## config.mk

```make
export PLATFORM = ihp-sg13g2
export DESIGN_NAME = tl_uncached_fetch_adapter
export DESIGN_NICKNAME = d
export VERILOG_FILES = /design/src/rtl/tl_uncached_fetch_adapter.sv
export SDC_FILE = /design/constraint.sdc
export NUM_CORES = 1
export LEC_CHECK = 0
export BUFFER_PORTS_ARGS = -buffer_cell sg13g2_buf_2
export CAP_MARGIN = 20
export CORE_ASPECT_RATIO = 2
export CORE_MARGIN = 20
export CORE_UTILIZATION = 45
export DETAILED_ROUTE_END_ITERATION = 12
export GPL_TIMING_DRIVEN = 0
export PLACE_DENSITY = 0.78
export SLEW_MARGIN = 40
export SYNTH_ARGS = -nofsm -noshare
export SYNTH_HDL_FRONTEND = slang
export SYNTH_SLANG_ARGS = --single-unit
```

## constraint.sdc

```tcl
create_clock -name clk -period 1.6 [get_ports clk]
set_clock_uncertainty 0.1 [all_clocks]
set_input_delay 0.24 -clock clk [delete_from_list [all_inputs] [get_ports clk]]
set_output_delay 0.24 -clock clk [all_outputs]
set_load 0.1 [all_outputs]
```

## src/rtl/tl_uncached_fetch_adapter.sv

```systemverilog
// Uncached TileLink fetch requester: turns simple read requests into Get/GetBlock acquires
// and queues the returning grant beats in a small response FIFO. Optional beat checking: TL_FETCH_CHECK_EN.
module tl_uncached_fetch_adapter #(
    parameter int ADDR_W     = 32,
    parameter int RESP_DEPTH = 2
) (
    input  logic              clk,
    input  logic              reset,
    output logic              io_req_ready,
    input  logic              io_req_valid,
    input  logic [ADDR_W-1:0] io_req_bits_addr,
    input  logic              io_req_bits_block,
    input  logic              io_resp_ready,
    output logic              io_resp_valid,
    output logic [63:0]       io_resp_bits_data,
    output logic [2:0]        io_resp_bits_beat,
    output logic              io_resp_bits_last,
    input  logic              io_acquire_ready,
    output logic              io_acquire_valid,
    output logic [ADDR_W-7:0] io_acquire_bits_addr_block,
    output logic [1:0]        io_acquire_bits_client_xact_id,
    output logic [2:0]        io_acquire_bits_addr_beat,
    output logic              io_acquire_bits_is_builtin_type,
    output logic [2:0]        io_acquire_bits_a_type,
    output logic [11:0]       io_acquire_bits_union,
    output logic [63:0]       io_acquire_bits_data,
    output logic              io_grant_ready,
    input  logic              io_grant_valid,
    input  logic [2:0]        io_grant_bits_addr_beat,
    input  logic [1:0]        io_grant_bits_client_xact_id,
    input  logic [3:0]        io_grant_bits_g_type,
    input  logic [63:0]       io_grant_bits_data,
    output logic              io_error
);
    localparam int PTR_W = (RESP_DEPTH > 1) ? $clog2(RESP_DEPTH) : 1;
    localparam logic [PTR_W:0]   DEPTH_C = (PTR_W+1)'(RESP_DEPTH);
    localparam logic [PTR_W:0]   CNT_ONE = (PTR_W+1)'(1);
    localparam logic [PTR_W-1:0] PTR_ONE = PTR_W'(1);

    typedef enum logic [1:0] {S_IDLE, S_ACQ, S_GNT} state_t;

    state_t            state_q, state_d;
    logic [ADDR_W-1:0] addr_q, addr_d;
    logic              block_q, block_d;
    logic [1:0]        xact_id_q, xact_id_d;
    logic [2:0]        beat_cnt_q, beat_cnt_d;
    logic [PTR_W-1:0]  wr_ptr_q, wr_ptr_d;
    logic [PTR_W-1:0]  rd_ptr_q, rd_ptr_d;
    logic [PTR_W:0]    count_q, count_d;

    // Entry layout: {data[63:0], beat[2:0], last}
    logic [67:0]       fifo_mem [RESP_DEPTH];
    logic [67:0]       fifo_head;
    logic              fifo_full;
    logic              push;
    logic              pop;
    logic              grant_last;

    assign fifo_full  = (count_q == DEPTH_C);
    assign fifo_head  = fifo_mem[rd_ptr_q];
    assign push       = io_grant_valid & io_grant_ready;
    assign pop        = io_resp_valid & io_resp_ready;
    assign grant_last = ~block_q | (beat_cnt_q == 3'd7);

    assign io_req_ready                    = (state_q == S_IDLE);
    assign io_acquire_valid                = (state_q == S_ACQ);
    assign io_grant_ready                  = (state_q == S_GNT) & ~fifo_full;
    assign io_acquire_bits_addr_block      = addr_q[ADDR_W-1:6];
    assign io_acquire_bits_client_xact_id  = xact_id_q;
    assign io_acquire_bits_addr_beat       = block_q ? 3'd0 : addr_q[5:3];
    assign io_acquire_bits_is_builtin_type = 1'b1;
    assign io_acquire_bits_a_type          = block_q ? 3'd1 : 3'd0;
    assign io_acquire_bits_union           = block_q ? 12'd1 : {addr_q[2:0], 3'd3, 6'd0};
    assign io_acquire_bits_data            = 64'd0;

    assign io_resp_valid     = (count_q != '0);
    assign io_resp_bits_data = fifo_head[67:4];
    assign io_resp_bits_beat = fifo_head[3:1];
    assign io_resp_bits_last = fifo_head[0];

    always_comb begin
        state_d    = state_q;
        addr_d     = addr_q;
        block_d    = block_q;
        xact_id_d  = xact_id_q;
        beat_cnt_d = beat_cnt_q;
        unique case (state_q)
            S_IDLE: begin
                if (io_req_valid) begin
                    addr_d  = io_req_bits_addr;
                    block_d = io_req_bits_block;
                    state_d = S_ACQ;
                end
            end
            S_ACQ: begin
                if (io_acquire_ready) begin
                    beat_cnt_d = 3'd0;
                    state_d    = S_GNT;
                end
            end
            S_GNT: begin
                if (push) begin
                    beat_cnt_d = beat_cnt_q + 3'd1;
                    if (grant_last) begin
                        xact_id_d = xact_id_q + 2'd1;
                        state_d   = S_IDLE;
                    end
                end
            end
            default: state_d = S_IDLE;
        endcase
    end

    always_comb begin
        wr_ptr_d = push ? wr_ptr_q + PTR_ONE : wr_ptr_q;
        rd_ptr_d = pop  ? rd_ptr_q + PTR_ONE : rd_ptr_q;
        count_d  = count_q;
        if (push && !pop) begin
            count_d = count_q + CNT_ONE;
        end else if (pop && !push) begin
            count_d = count_q - CNT_ONE;
        end
    end

    always_ff @(posedge clk or negedge reset) begin
        if (!reset) begin
            state_q    <= S_IDLE;
            addr_q     <= '0;
            block_q    <= 1'b0;
            xact_id_q  <= 2'd0;
            beat_cnt_q <= 3'd0;
            wr_ptr_q   <= '0;
            rd_ptr_q   <= '0;
            count_q    <= '0;
        end else begin
            state_q    <= state_d;
            addr_q     <= addr_d;
            block_q    <= block_d;
            xact_id_q  <= xact_id_d;
            beat_cnt_q <= beat_cnt_d;
            wr_ptr_q   <= wr_ptr_d;
            rd_ptr_q   <= rd_ptr_d;
            count_q    <= count_d;
        end
    end

    // Storage is not reset; occupancy (count_q) alone decides what is valid.
    always_ff @(posedge clk) begin
        if (push) begin
            fifo_mem[wr_ptr_q] <= {io_grant_bits_data, io_grant_bits_addr_beat, grant_last};
        end
    end

`ifdef TL_FETCH_CHECK_EN
    logic error_q, error_d;
    logic grant_bad;

    always_comb begin
        grant_bad = push & ((io_grant_bits_client_xact_id != xact_id_q) |
                            (io_grant_bits_g_type != (block_q ? 4'd5 : 4'd4)) |
                            (io_grant_bits_addr_beat != (block_q ? beat_cnt_q : addr_q[5:3])));
        error_d   = error_q | grant_bad;
    end

    always_ff @(posedge clk or negedge reset) begin
        if (!reset) begin
            error_q <= 1'b0;
        end else begin
            error_q <= error_d;
        end
    end

`ifndef SYNTHESIS
    always @(posedge clk) begin
        if (reset && grant_bad) begin
            $display("tl_uncached_fetch_adapter: unexpected grant id=%0d g_type=%0d beat=%0d",
                     io_grant_bits_client_xact_id, io_grant_bits_g_type, io_grant_bits_addr_beat);
        end
    end
`endif

    assign io_error = error_q;
`else
    logic unused_grant_fields;
    assign unused_grant_fields = ^{io_grant_bits_client_xact_id, io_grant_bits_g_type};
    assign io_error = 1'b0;
`endif

endmodule

```

==> summary.txt, run 1 <==
Run status
  – Status: finished with violations
  – Violated checks: max-fanout violations

Clock tree
  – CTS tree: built
  – H-tree depth: 5
  – Root Buffer: buf_8
  – CTS Buf Count: between 40 and 50
  – Clock edge transition at the registers on the reported setup and hold paths: roughly 0.030 ns
  – Clock Latency Late Sink: between 0.3 and 0.4 ns
  – Clk sinks: 180
  – Maximum clock path buffer count: 3

Power and ir drop
  – Static Leak: 854 nW
  – Worst VDD drop: ~15000 uV
  – Tot Pwr: 27.5 mW
  – Power Dens Cells: between 1000 and 1500 mW/mm^2

Routing
  – Antenna Nets Post-Route: 0
  – DR iter-0 viols: 190
  – Wire length per cell: around 28 um
  – Via count: just under 6000
  – Final wirelength: approximately 34000 um
  – Drt first pass iters: 4
  – Avg Vias per Cell: 4.82
  – Drt drc: 0

Timing
  – Max Freq: 0.650 GHz
  – Hold_ws: roughly 0.074 ns
  – Rel. slew slack: roughly 89%
  – Final hold viol count: 0
  – Worst setup margin: 0.0618 ns
  – Slew @ Worst Pin: ~0.27 ns
  – RSZ-0062 raised after global routing: true
  – Final setup viols: 0
  – Max Slew Vio Count: 0
  – Fin crit share: between 90% and 100%
  – Post-route setup TNS: 0 ns
  – Max-fanout violation count: 1
  – Tmin final: 1.54 ns

GRT
  – Vias in the first global route: around 6900
  – First-pass GRT wire length: approximately 50000 um
  – Remaining Overflow, GRT: 0
  – Largest net degree at the start of global routing: 17
  – Tot GR Track Use: between 8 and 9%
  – Initial antenna violation count: 0

Setup path
  – Crit. End Element: output port
  – CP startpoint kind: flip-flop
  – CP Class: reg2out
  – Critical Path AT: around 1.2 ns
  – CP required: ~1.3 ns
  – Crit Path Max Fanout: 6

Placed design
  – Cells after DPL: about 1100
  – Pre-CTS setup slack: -0.502 ns
  – Placed Area: ~0.019 sq mm
  – I/O Buffers: 215
  – Routability cong.: 0.602
  – DP Wirelength: between 20000 and 25000 um

Synth
  – Yosys warning count: 1
  – Seq cells post-synth: 180
  – Sequential fraction of the synthesis area: approximately 59%
  – Top cells by area, synth: dfrbpq_1 (59%), mux2_1 (29%), buf_1 (5.4%)
  – Synth Area per Inst: between 20 and 25 sq um
  – Synth top area share: between 50% and 60%
  – Largest area contributor in the synthesized netlist: dfrbpq_1
  – Cells after Synth: 610
  – Synth unique cells: 25
  – Synthesized area: 0.0149 sq mm

Final layout
  – Final core occ: 69.6%
  – Final instance area: approximately 0.023 sq mm
  – P&R area growth vs syn: 51.8%
  – N_diodes: 0
  – Fill cells: 1320
  – Most frequent cells in the layout: mux2_1 (236), buf_2 (177), dfrbpq_1 (177)
  – Fin cells: roughly 1200
  – Final net count: between 1000 and 1500
  – Most common cell after layout, fill and taps aside: mux2_1
  – Share of cells above drive strength 1: ~26%

Die
  – Die Area: 0.0501 sq mm
  – Initial Util: 45.9%
  – Ports: roughly 300
  – Rows: 67
  – Total core area: 0.0325 sq mm
  – Tapcells: 0
  – Die X: approximately 170 um
  – Die Height: ~300 um

Job
  – # Max-Cap Violations: 0

Min path
  – Worst hold path class: in2reg
## logic make-up after synthesis
group | Yosys count | share of synthesized area, %
XOR/XNOR | 8 | 0.780
other | 2 | 0.0975
buffers and inverters | 139 | 8.42
AO/OA/AOI/OAI | 7 | 0.427
flip-flops | 180 | 59.2
AND/OR/NAND/NOR | 38 | 2.26
multiplexers | 236 | 28.8
## power by group
part	internal [mW]	switching, mW	total (mW)
Sequential	9.15	0.778	9.93
Clock	2.99	1.45	4.44
Combinational	4.65	8.46	13.1
## synthesized netlist by cell type
| cell type | n |
|---|---|
| buf_1 | 111 |
| xnor2_1 | 7 |
| buf_4 | 3 |
| nor4_1 | 1 |
| nand4_1 | 2 |
| tiehi | 1 |
| or2_1 | 1 |
| buf_2 | 11 |
| and2_1 | 3 |
| o21ai_1 | 7 |
| nor3_1 | 2 |
| buf_8 | 6 |
| dfrbpq_1 | 180 |
| nor2_1 | 3 |
| nor2_2 | 1 |
| nor2b_2 | 1 |
| inv_1 | 5 |
| buf_16 | 3 |
| tielo | 1 |
| xor2_1 | 1 |
| nor2b_1 | 8 |
| nand2b_1 | 3 |
| mux2_1 | 236 |
| nand2_1 | 8 |
| nand3_1 | 5 |
## metal layers
layer | up-vias | routed length, um | global-route usage (%) | part of all wire [%]
Metal3 | 35 | 15900 | 14.7 | 46
Metal4 | 0 | 154 | 0 | 0.45
Metal1 | 3184 | - | - | -
Metal5 | - | 0 | 0 | 0
Metal2 | 2721 | 18300 | 22.0 | 53
## cell type report
cell class	instances	area (sq um)	area share, %
Multi-Input combinational cell	289	4800	21.2
Tie cell	210	1520	6.74
Clock inverter	12	65.3	0.289
Clock buffer	49	1500	6.66
Sequential cell	180	8820	39.0
Timing Repair Buffer	355	4570	20.2
Buffer	133	1280	5.68
Inverter	5	27.2	0.120
## path summary, 6_finish.rpt
| kind | startpoint | to | slack (ns) | cells past startpoint |
|---|---|---|---|---|
| max | rd_ptr_q | io_resp_bits_data[32] | 0.06 | 4 |
| min reg2reg | fifo_mem[1][0] | fifo_mem[1][0] | 0.18 | 2 |
| max reg2reg | state_q[1] | fifo_mem[1][61] | 0.09 | 9 |
| min | io_grant_valid | count_q[1] | 0.07 | 4 |
| max in group asynchronous | reset | addr_q[19] | 0.50 | 5 |
| min in group asynchronous | reset | state_q[0] | 0.11 | 2 |
## worst max-delay path, stage by stage (launching register included)
cell      delay [ns]
dfrbpq_2        0.22
buf_8           0.10
buf_1           0.16
mux2_1          0.20
buf_4           0.14
## registers in the layout, summed over array words and instances (netlist names)
register                        count
addr_q                             32
fifo_mem                          136
state_q                             2
io_acquire_bits_client_xact_id      2
wr_ptr_q                            1
block_q                             1
beat_cnt_q                          3
rd_ptr_q                            1
count_q                             2
## what timing repair did
item	in CTS	in global routing
resized for setup	97	24
setup endpoints to repair	128	85
setup buffers	2	3
hold buffers	102	0
hold endpoints to repair	171	0
pin swaps	0	0
Note: power is estimated with default switching activity, not from simulation.
==> inputs of run 2 (changes only) <==
--- a/config.mk
+++ b/config.mk
@@ -5,6 +5,7 @@
 export SDC_FILE = /design/constraint.sdc
 export NUM_CORES = 1
 export LEC_CHECK = 0
+export ABC_AREA = 1
 export BUFFER_PORTS_ARGS = -buffer_cell sg13g2_buf_2
 export CAP_MARGIN = 20
 export CORE_ASPECT_RATIO = 2
@@ -12,7 +13,7 @@
 export CORE_UTILIZATION = 45
 export DETAILED_ROUTE_END_ITERATION = 12
 export GPL_TIMING_DRIVEN = 0
-export PLACE_DENSITY = 0.78
+export PLACE_DENSITY = 0.77
 export SLEW_MARGIN = 40
 export SYNTH_ARGS = -nofsm -noshare
 export SYNTH_HDL_FRONTEND = slang
==> summary.txt, run 2 <==
Run status
  – Status: finished with violations
  – Violated checks: max-fanout violations

Setup path
  – CP required: 1.26 ns
  – Crit. End Element: output port
  – R2R depth: 11
  – Worst r2r src: state_q[1]
  – CP Class: reg2out
  – FF-to-FF setup slack: around 0.07 ns
  – Crit Path Max Fanout: 8
  – Worst R2R End: fifo_mem[1][18]
  – CP startpoint kind: flip-flop
  – Critical Path AT: approximately 1.3 ns
  – Setup crit start: rd_ptr_q

GRT
  – First-pass GRT wire length: between 60000 and 70000 um
  – Remaining Overflow, GRT: 0
  – Tot GR Track Use: a little under an eighth
  – Largest net degree at the start of global routing: 17
  – Initial antenna violation count: 0
  – Vias in the first global route: about 8700

Power and ir drop
  – Comb pwr share: between 50% and 60%
  – Switching share of power: about 41%
  – Worst VDD drop: 20000 uV
  – Net Sw Power: roughly 12 mW
  – Part of the power in the clock network: around 15%
  – Static Leak: between 800 and 900 nW
  – Flop pwr share: between 30% and 40%
  – Internal: ~18 mW
  – Power Dens Cells: 1210 mW/mm^2

Timing
  – Slew @ Worst Pin: about 0.25 ns
  – Max Freq: about 0.63 GHz
  – Max-fanout violation count: 1
  – Hold_ws: 0.0270 ns
  – RSZ-0062 raised after global routing: true
  – Max Slew Vio Count: 0
  – Final setup viols: 0
  – Final hold viol count: 0
  – Rel. slew slack: about 90%
  – Fin crit share: approximately 100%
  – Tmin final: roughly 1.6 ns

Final layout
  – N_diodes: 0
  – Final instance area: between 0.02 and 0.025 sq mm
  – Most common cell after layout, fill and taps aside: nand2_1
  – Max reg flops: ~140
  – Top Registers: fifo_mem (136), addr_q (32), beat_cnt_q (3)
  – Share of cells above drive strength 1: about 22%
  – Final core occ: 72.3%
  – Final net count: 1730
  – Most frequent cells in the layout: nand2_1 (213), o21ai_1 (205), dfrbpq_1 (178)
  – Largest Register: fifo_mem
  – P&R area growth vs syn: 57.1%

Synth
  – Top cells by area, synth: dfrbpq_1 (55%), o21ai_1 (12%), nand2_1 (10%)
  – Seq cells post-synth: 180
  – Synth Area per Inst: between 15 and 20 sq um
  – Yosys warning count: 1
  – Synth top area share: a little under three fifths
  – Cells after Synth: about 1000
  – Top_reg_cell synth: dfrbpq_1
  – Synth unique cells: 23
  – Sequential fraction of the synthesis area: a little under three fifths
  – Largest area contributor in the synthesized netlist: dfrbpq_1
  – Most frequent cells after synthesis: nand2_1 (227), o21ai_1 (205), dfrbpq_1 (180)
  – Synthesized area: about 0.016 sq mm
  – Most frequent cell after synthesis: nand2_1

Min path
  – Hold path depth: 3
  – Worst Hold Launch: io_resp_ready
  – Hold Path End: rd_ptr_q
  – Worst hold path class: in2reg

Die
  – Die Area: 0.0529 sq mm
  – Tapcells: 0
  – Total core area: 0.0346 sq mm
  – Die Height: 306 um
  – Die X: around 170 um
  – Rows: roughly 70
  – Initial Util: roughly 46%
  – Ports: ~300

Placed design
  – Placed Area: between 0.015 and 0.02 sq mm
  – I/O Buffers: about 220
  – Routability cong.: ~0.6
  – DP Wirelength: a little over 30000 um

Job
  – # Max-Cap Violations: 0

Routing
  – Final wirelength: approximately 47000 um
  – Avg Vias per Cell: 5.21
  – Wire length per cell: 28.7 um
  – Drt first pass iters: 4
  – Via count: ~8500
  – Drt drc: 0
  – Antenna Nets Post-Route: 0
  – DR iter-0 viols: between 400 and 500

Clock tree
  – CTS tree: built
  – Clk sinks: 180
  – Maximum clock path buffer count: 3
  – CTS Buf Count: 49
  – Root Buffer: buf_8
  – H-tree depth: 5
  – Clock edge transition at the registers on the reported setup and hold paths: 0.03 ns
  – Clock Latency Late Sink: around 0.37 ns
-- run 2: changes by cell type after synthesis, sizes merged, moves of 3 or more --
cell | previous run | this run
and2 | 3 | 0
buf | 134 | 154
a21oi | 0 | 3
o21ai | 7 | 205
nand2 | 8 | 227
mux2 | 236 | 32
nand3 | 5 | 9
nor2 | 4 | 9
inv | 5 | 144
-- run 2: worst max path at each step --
stage,depth (start not counted),endpoint,slack [ns]
2_1_floorplan,6,count_q[0],-0.001
3_3_place_gp,5,io_resp_bits_data[21],0.05
3_5_place_dp,12,fifo_mem[0][25],-0.85
4_1_cts,6,io_resp_bits_data[40],-0.004
5_1_grt,7,io_resp_bits_data[16],-0.07
6_report,7,io_resp_bits_data[16],0.004
-- run 2: metal layers --
layer / track usage [%] / up-vias / wire, um
Metal3: 15.9 / 354 / 18500
Metal2: 30.5 / 3936 / 25200
Metal4: 0.625 / 6 / 2960
Metal5: 0 / - / 7
Metal1: - / 4181 / -
-- run 2: critical path, stage by stage, from the launching register on --
cell      delay (ns)
dfrbpq_2        0.21
buf_8           0.09
buf_16          0.08
buf_4           0.10
buf_8           0.09
nand2_1         0.08
o21ai_1         0.08
buf_8           0.14
-- run 2: power by group through the flow --
stage,Combinational (mW),Clock (mW),Sequential [mW]
finish,15.8,4.52,9.88
global route,16.5,4.75,10.0
CTS,15.0,4.52,9.78
detailed placement,12.2,0,9.80
global placement,11.8,0,9.75
floorplan,9.49,0,9.70
-- run 2: cell families after synthesis --
family | share of synthesized area (%)
muxes | 3.65
DFF | 55.4
buffers and inverters | 16.6
other | 0.0913
xor gates and xnor gates | 0.548
AOI/OAI and AO/OA | 11.9
and+or+nand+nor | 11.8
-- run 2: repair_timing --
action,CTS,global route
setup endpoints to repair,201,88
setup buffers,1,8
resized for setup,227,45
endpoints found under the hold margin,169,0
pin swaps,20,17
hold buffers,101,0
-- run 2: per-stage QoR --
stage,TNS [ns],std cells,power [mW],setup slack (ns)
floorplan,-0.00266,1187,19.2,-0.00133
global placement,0,1402,21.6,0.0486
detailed placement,-70.23,1457,22.0,-0.853
CTS,-0.0114,1620,29.3,-0.00394
global route,-1.20,1628,31.2,-0.0682
finish,0,1628,30.2,0.00444
-- run 2: area by class of cell --
cell class | instances | area [sq um]
buffer | 154 | 2170
clock buffer | 49 | 1500
clock inverter | 12 | 65.3
fill | 1377 | 9560
inverter | 144 | 791
multi-input combinational | 499 | 4490
sequential | 180 | 8820
tie | 210 | 1520
timing repair buffer | 380 | 5640
==> inputs of run 3 (changes only) <==
--- a/config.mk
+++ b/config.mk
@@ -10,10 +10,10 @@
 export CAP_MARGIN = 20
 export CORE_ASPECT_RATIO = 2
 export CORE_MARGIN = 20
-export CORE_UTILIZATION = 45
+export CORE_UTILIZATION = 52
 export DETAILED_ROUTE_END_ITERATION = 12
 export GPL_TIMING_DRIVEN = 0
-export PLACE_DENSITY = 0.77
+export PLACE_DENSITY = 0.87
 export SLEW_MARGIN = 40
 export SYNTH_ARGS = -nofsm -noshare
 export SYNTH_HDL_FRONTEND = slang
==> summary.txt, run 3 (same netlist as run 2, synthesis figures left out) <==
Run status
  – Status: finished with violations
  – Violated checks: max-fanout violations, negative setup slack

Final layout
  – N_diodes: 0
  – Final core occ: approximately 85%
  – Storage cell area: roughly 0.009 sq mm
  – Most frequent cells in the layout: o21ai_1 (205), nand2_1 (195), dfrbpq_1 (177)
  – Largest Register: fifo_mem
  – Final net count: around 1700
  – Area of the multi-input gates: 0.00455 sq mm
  – Max reg flops: approximately 140
  – Share of cells above drive strength 1: about a quarter
  – P&R area growth vs syn: 59.5%
  – Most common cell after layout, fill and taps aside: o21ai_1
  – Top Registers: fifo_mem (136), addr_q (32), beat_cnt_q (3)
  – Fill cells: 843

GRT
  – Largest net degree at the start of global routing: 17
  – Remaining Overflow, GRT: 0
  – Vias in the first global route: about 8900
  – First-pass GRT wire length: 72600 um
  – Tot GR Track Use: 14.3%
  – Initial antenna violation count: 0

Timing
  – Final setup viols: 5
  – Final hold viol count: 0
  – Max Slew Vio Count: 0
  – Max Freq: between 0.6 and 0.7 GHz
  – Post-route setup TNS: -0.0731 ns
  – RSZ-0062 raised after global routing: true
  – Fin crit share: 102%
  – Worst setup margin: -0.0278 ns
  – Max-fanout violation count: 1
  – Rel. slew slack: 88.7%
  – Hold_ws: 0.101 ns
  – Tmin final: approximately 1.6 ns
  – Slew @ Worst Pin: 0.283 ns

Routing
  – Drt drc: 0
  – Via count: approximately 9400
  – Wire length per cell: ~34 um
  – Antenna Nets Post-Route: 0
  – Avg Vias per Cell: 5.77
  – DR iter-0 viols: between 900 and 1000
  – Final wirelength: between 50000 and 60000 um
  – Drt first pass iters: 5

Clock tree
  – Root Buffer: buf_8
  – Clk sinks: 180
  – CTS Buf Count: slightly below 50
  – CTS tree: built
  – H-tree depth: 5
  – Maximum clock path buffer count: 3
  – Clock edge transition at the registers on the reported setup and hold paths: roughly 0.030 ns
  – Clock Latency Late Sink: between 0.3 and 0.4 ns

Power and ir drop
  – Power Dens Cells: 1230 mW/mm^2
  – Static Leak: 604 nW
  – Comb pwr share: a little over half
  – Worst VDD drop: 28800 uV
  – Switching share of power: a little over two fifths
  – Part of the power in the clock network: between 10% and 20%
  – Net Sw Power: 13.1 mW
  – Flop pwr share: between 30% and 40%
  – Internal: between 15 and 20 mW

Die
  – Initial Util: between 50% and 60%
  – Die X: 164 um
  – Die Height: about 290 um
  – Die Area: 0.0470 sq mm
  – Total core area: about 0.030 sq mm
  – Tapcells: 0
  – Ports: 296
  – Rows: between 60 and 70

Setup path
  – CP most frequent cell: buf_16
  – CP required: approximately 1.3 ns
  – Slowest cell on crit path: dfrbpq_2
  – Crit-path cells: buf_8 -> buf_16 -> buf_16 -> buf_16 -> nand2_1 -> o21ai_1 -> buf_8
  – Worst path buffer plus inverter count: 5
  – Critical Path AT: between 1 and 1.5 ns
  – CP startpoint kind: flip-flop
  – Family with the most delay on the worst path: buffers and inverters
  – CP Class: reg2out
  – Slowest cell delay on critical path: 0.21 ns
  – Crit Path Max Fanout: 8
  – Crit. End Element: output port

Placed design
  – Routability cong.: between 0.6 and 0.7
  – DP Wirelength: a little over 30000 um
  – Pre-CTS setup slack: -0.657 ns
  – I/O Buffers: around 220

Job
  – # Max-Cap Violations: 0

Min path
  – Worst hold path class: in2reg
-- run 3: changes by cell type in the layout (fill, tap and decap cells not counted), sizes merged --
cell,change
buf,+3
dlygate4sd3,+1
-- run 3: power groups by stage --
| stage | logic (mW) | clock network (mW) | registers (mW) |
|---|---|---|---|
| 2_1_floorplan | 9.49 | 0 | 9.70 |
| 3_3_place_gp | 11.8 | 0 | 9.74 |
| 3_5_place_dp | 12.2 | 0 | 9.82 |
| 4_1_cts | 14.7 | 4.52 | 9.80 |
| 5_1_grt | 17.1 | 4.79 | 10.1 |
| 6_report | 16.6 | 4.61 | 10.0 |
-- run 3: path summary, 6_finish.rpt --
| path | startpoint | endpoint | slack, ns | cells after the start |
|---|---|---|---|---|
| setup / recovery | rd_ptr_q | io_resp_bits_data[20] | -0.03 | 7 |
| hold / removal | io_grant_valid | count_q[1] | 0.10 | 5 |
| setup reg to reg | state_q[1] | fifo_mem[1][66] | 0.03 | 11 |
| hold reg to reg | fifo_mem[1][40] | fifo_mem[1][40] | 0.20 | 2 |
| max in group asynchronous | reset | addr_q[6] | 0.56 | 4 |
| min in group asynchronous | reset | addr_q[9] | 0.21 | 2 |
-- run 3: worst min-delay path: stages --
cell	delay (ns)
buf_2	0.06
nand3_1	0.08
nand2_1	0.07
nand2_1	0.04
nand2_1	0.04
-- run 3: area by class of cell --
cell class	instances	share of cell area (%)
sequential	180	34.8
multi-input combinational	499	17.9
tie	210	6.01
clock buffer	49	5.93
buffer	154	9.20
clock inverter	12	0.257
inverter	144	3.12
timing repair buffer	384	22.8
-- run 3: timing repair --
item | 4_1_cts | 5_1_grt
hold buffers | 102 | 0
hold endpoints to repair | 170 | 0
gates resized for setup | 205 | 102
pin swaps | 15 | 36
setup buffers | 0 | 12
endpoints found under the setup margin | 201 | 134
-- run 3: metrics by stage --
stage                     total power [mW]  instance area, sq um  instances
after floorplan                       19.2                 17400       1187
after global placement                21.5                 19400       1402
after detailed placement              22.0                 19800       1457
after CTS                             29.0                 24300       1620
after global routing                  32.1                 25400       1632
final                                 31.2                 25400       1632
-- run 3: per-layer routing --
metal   up-vias  GRT usage (%)  routed length [um]
Metal3      710           18.9               21300
Metal2     4500           38.6               27600
Metal4        9           2.15                6410
Metal1     4190              -                   -
Metal5        -              0                  46
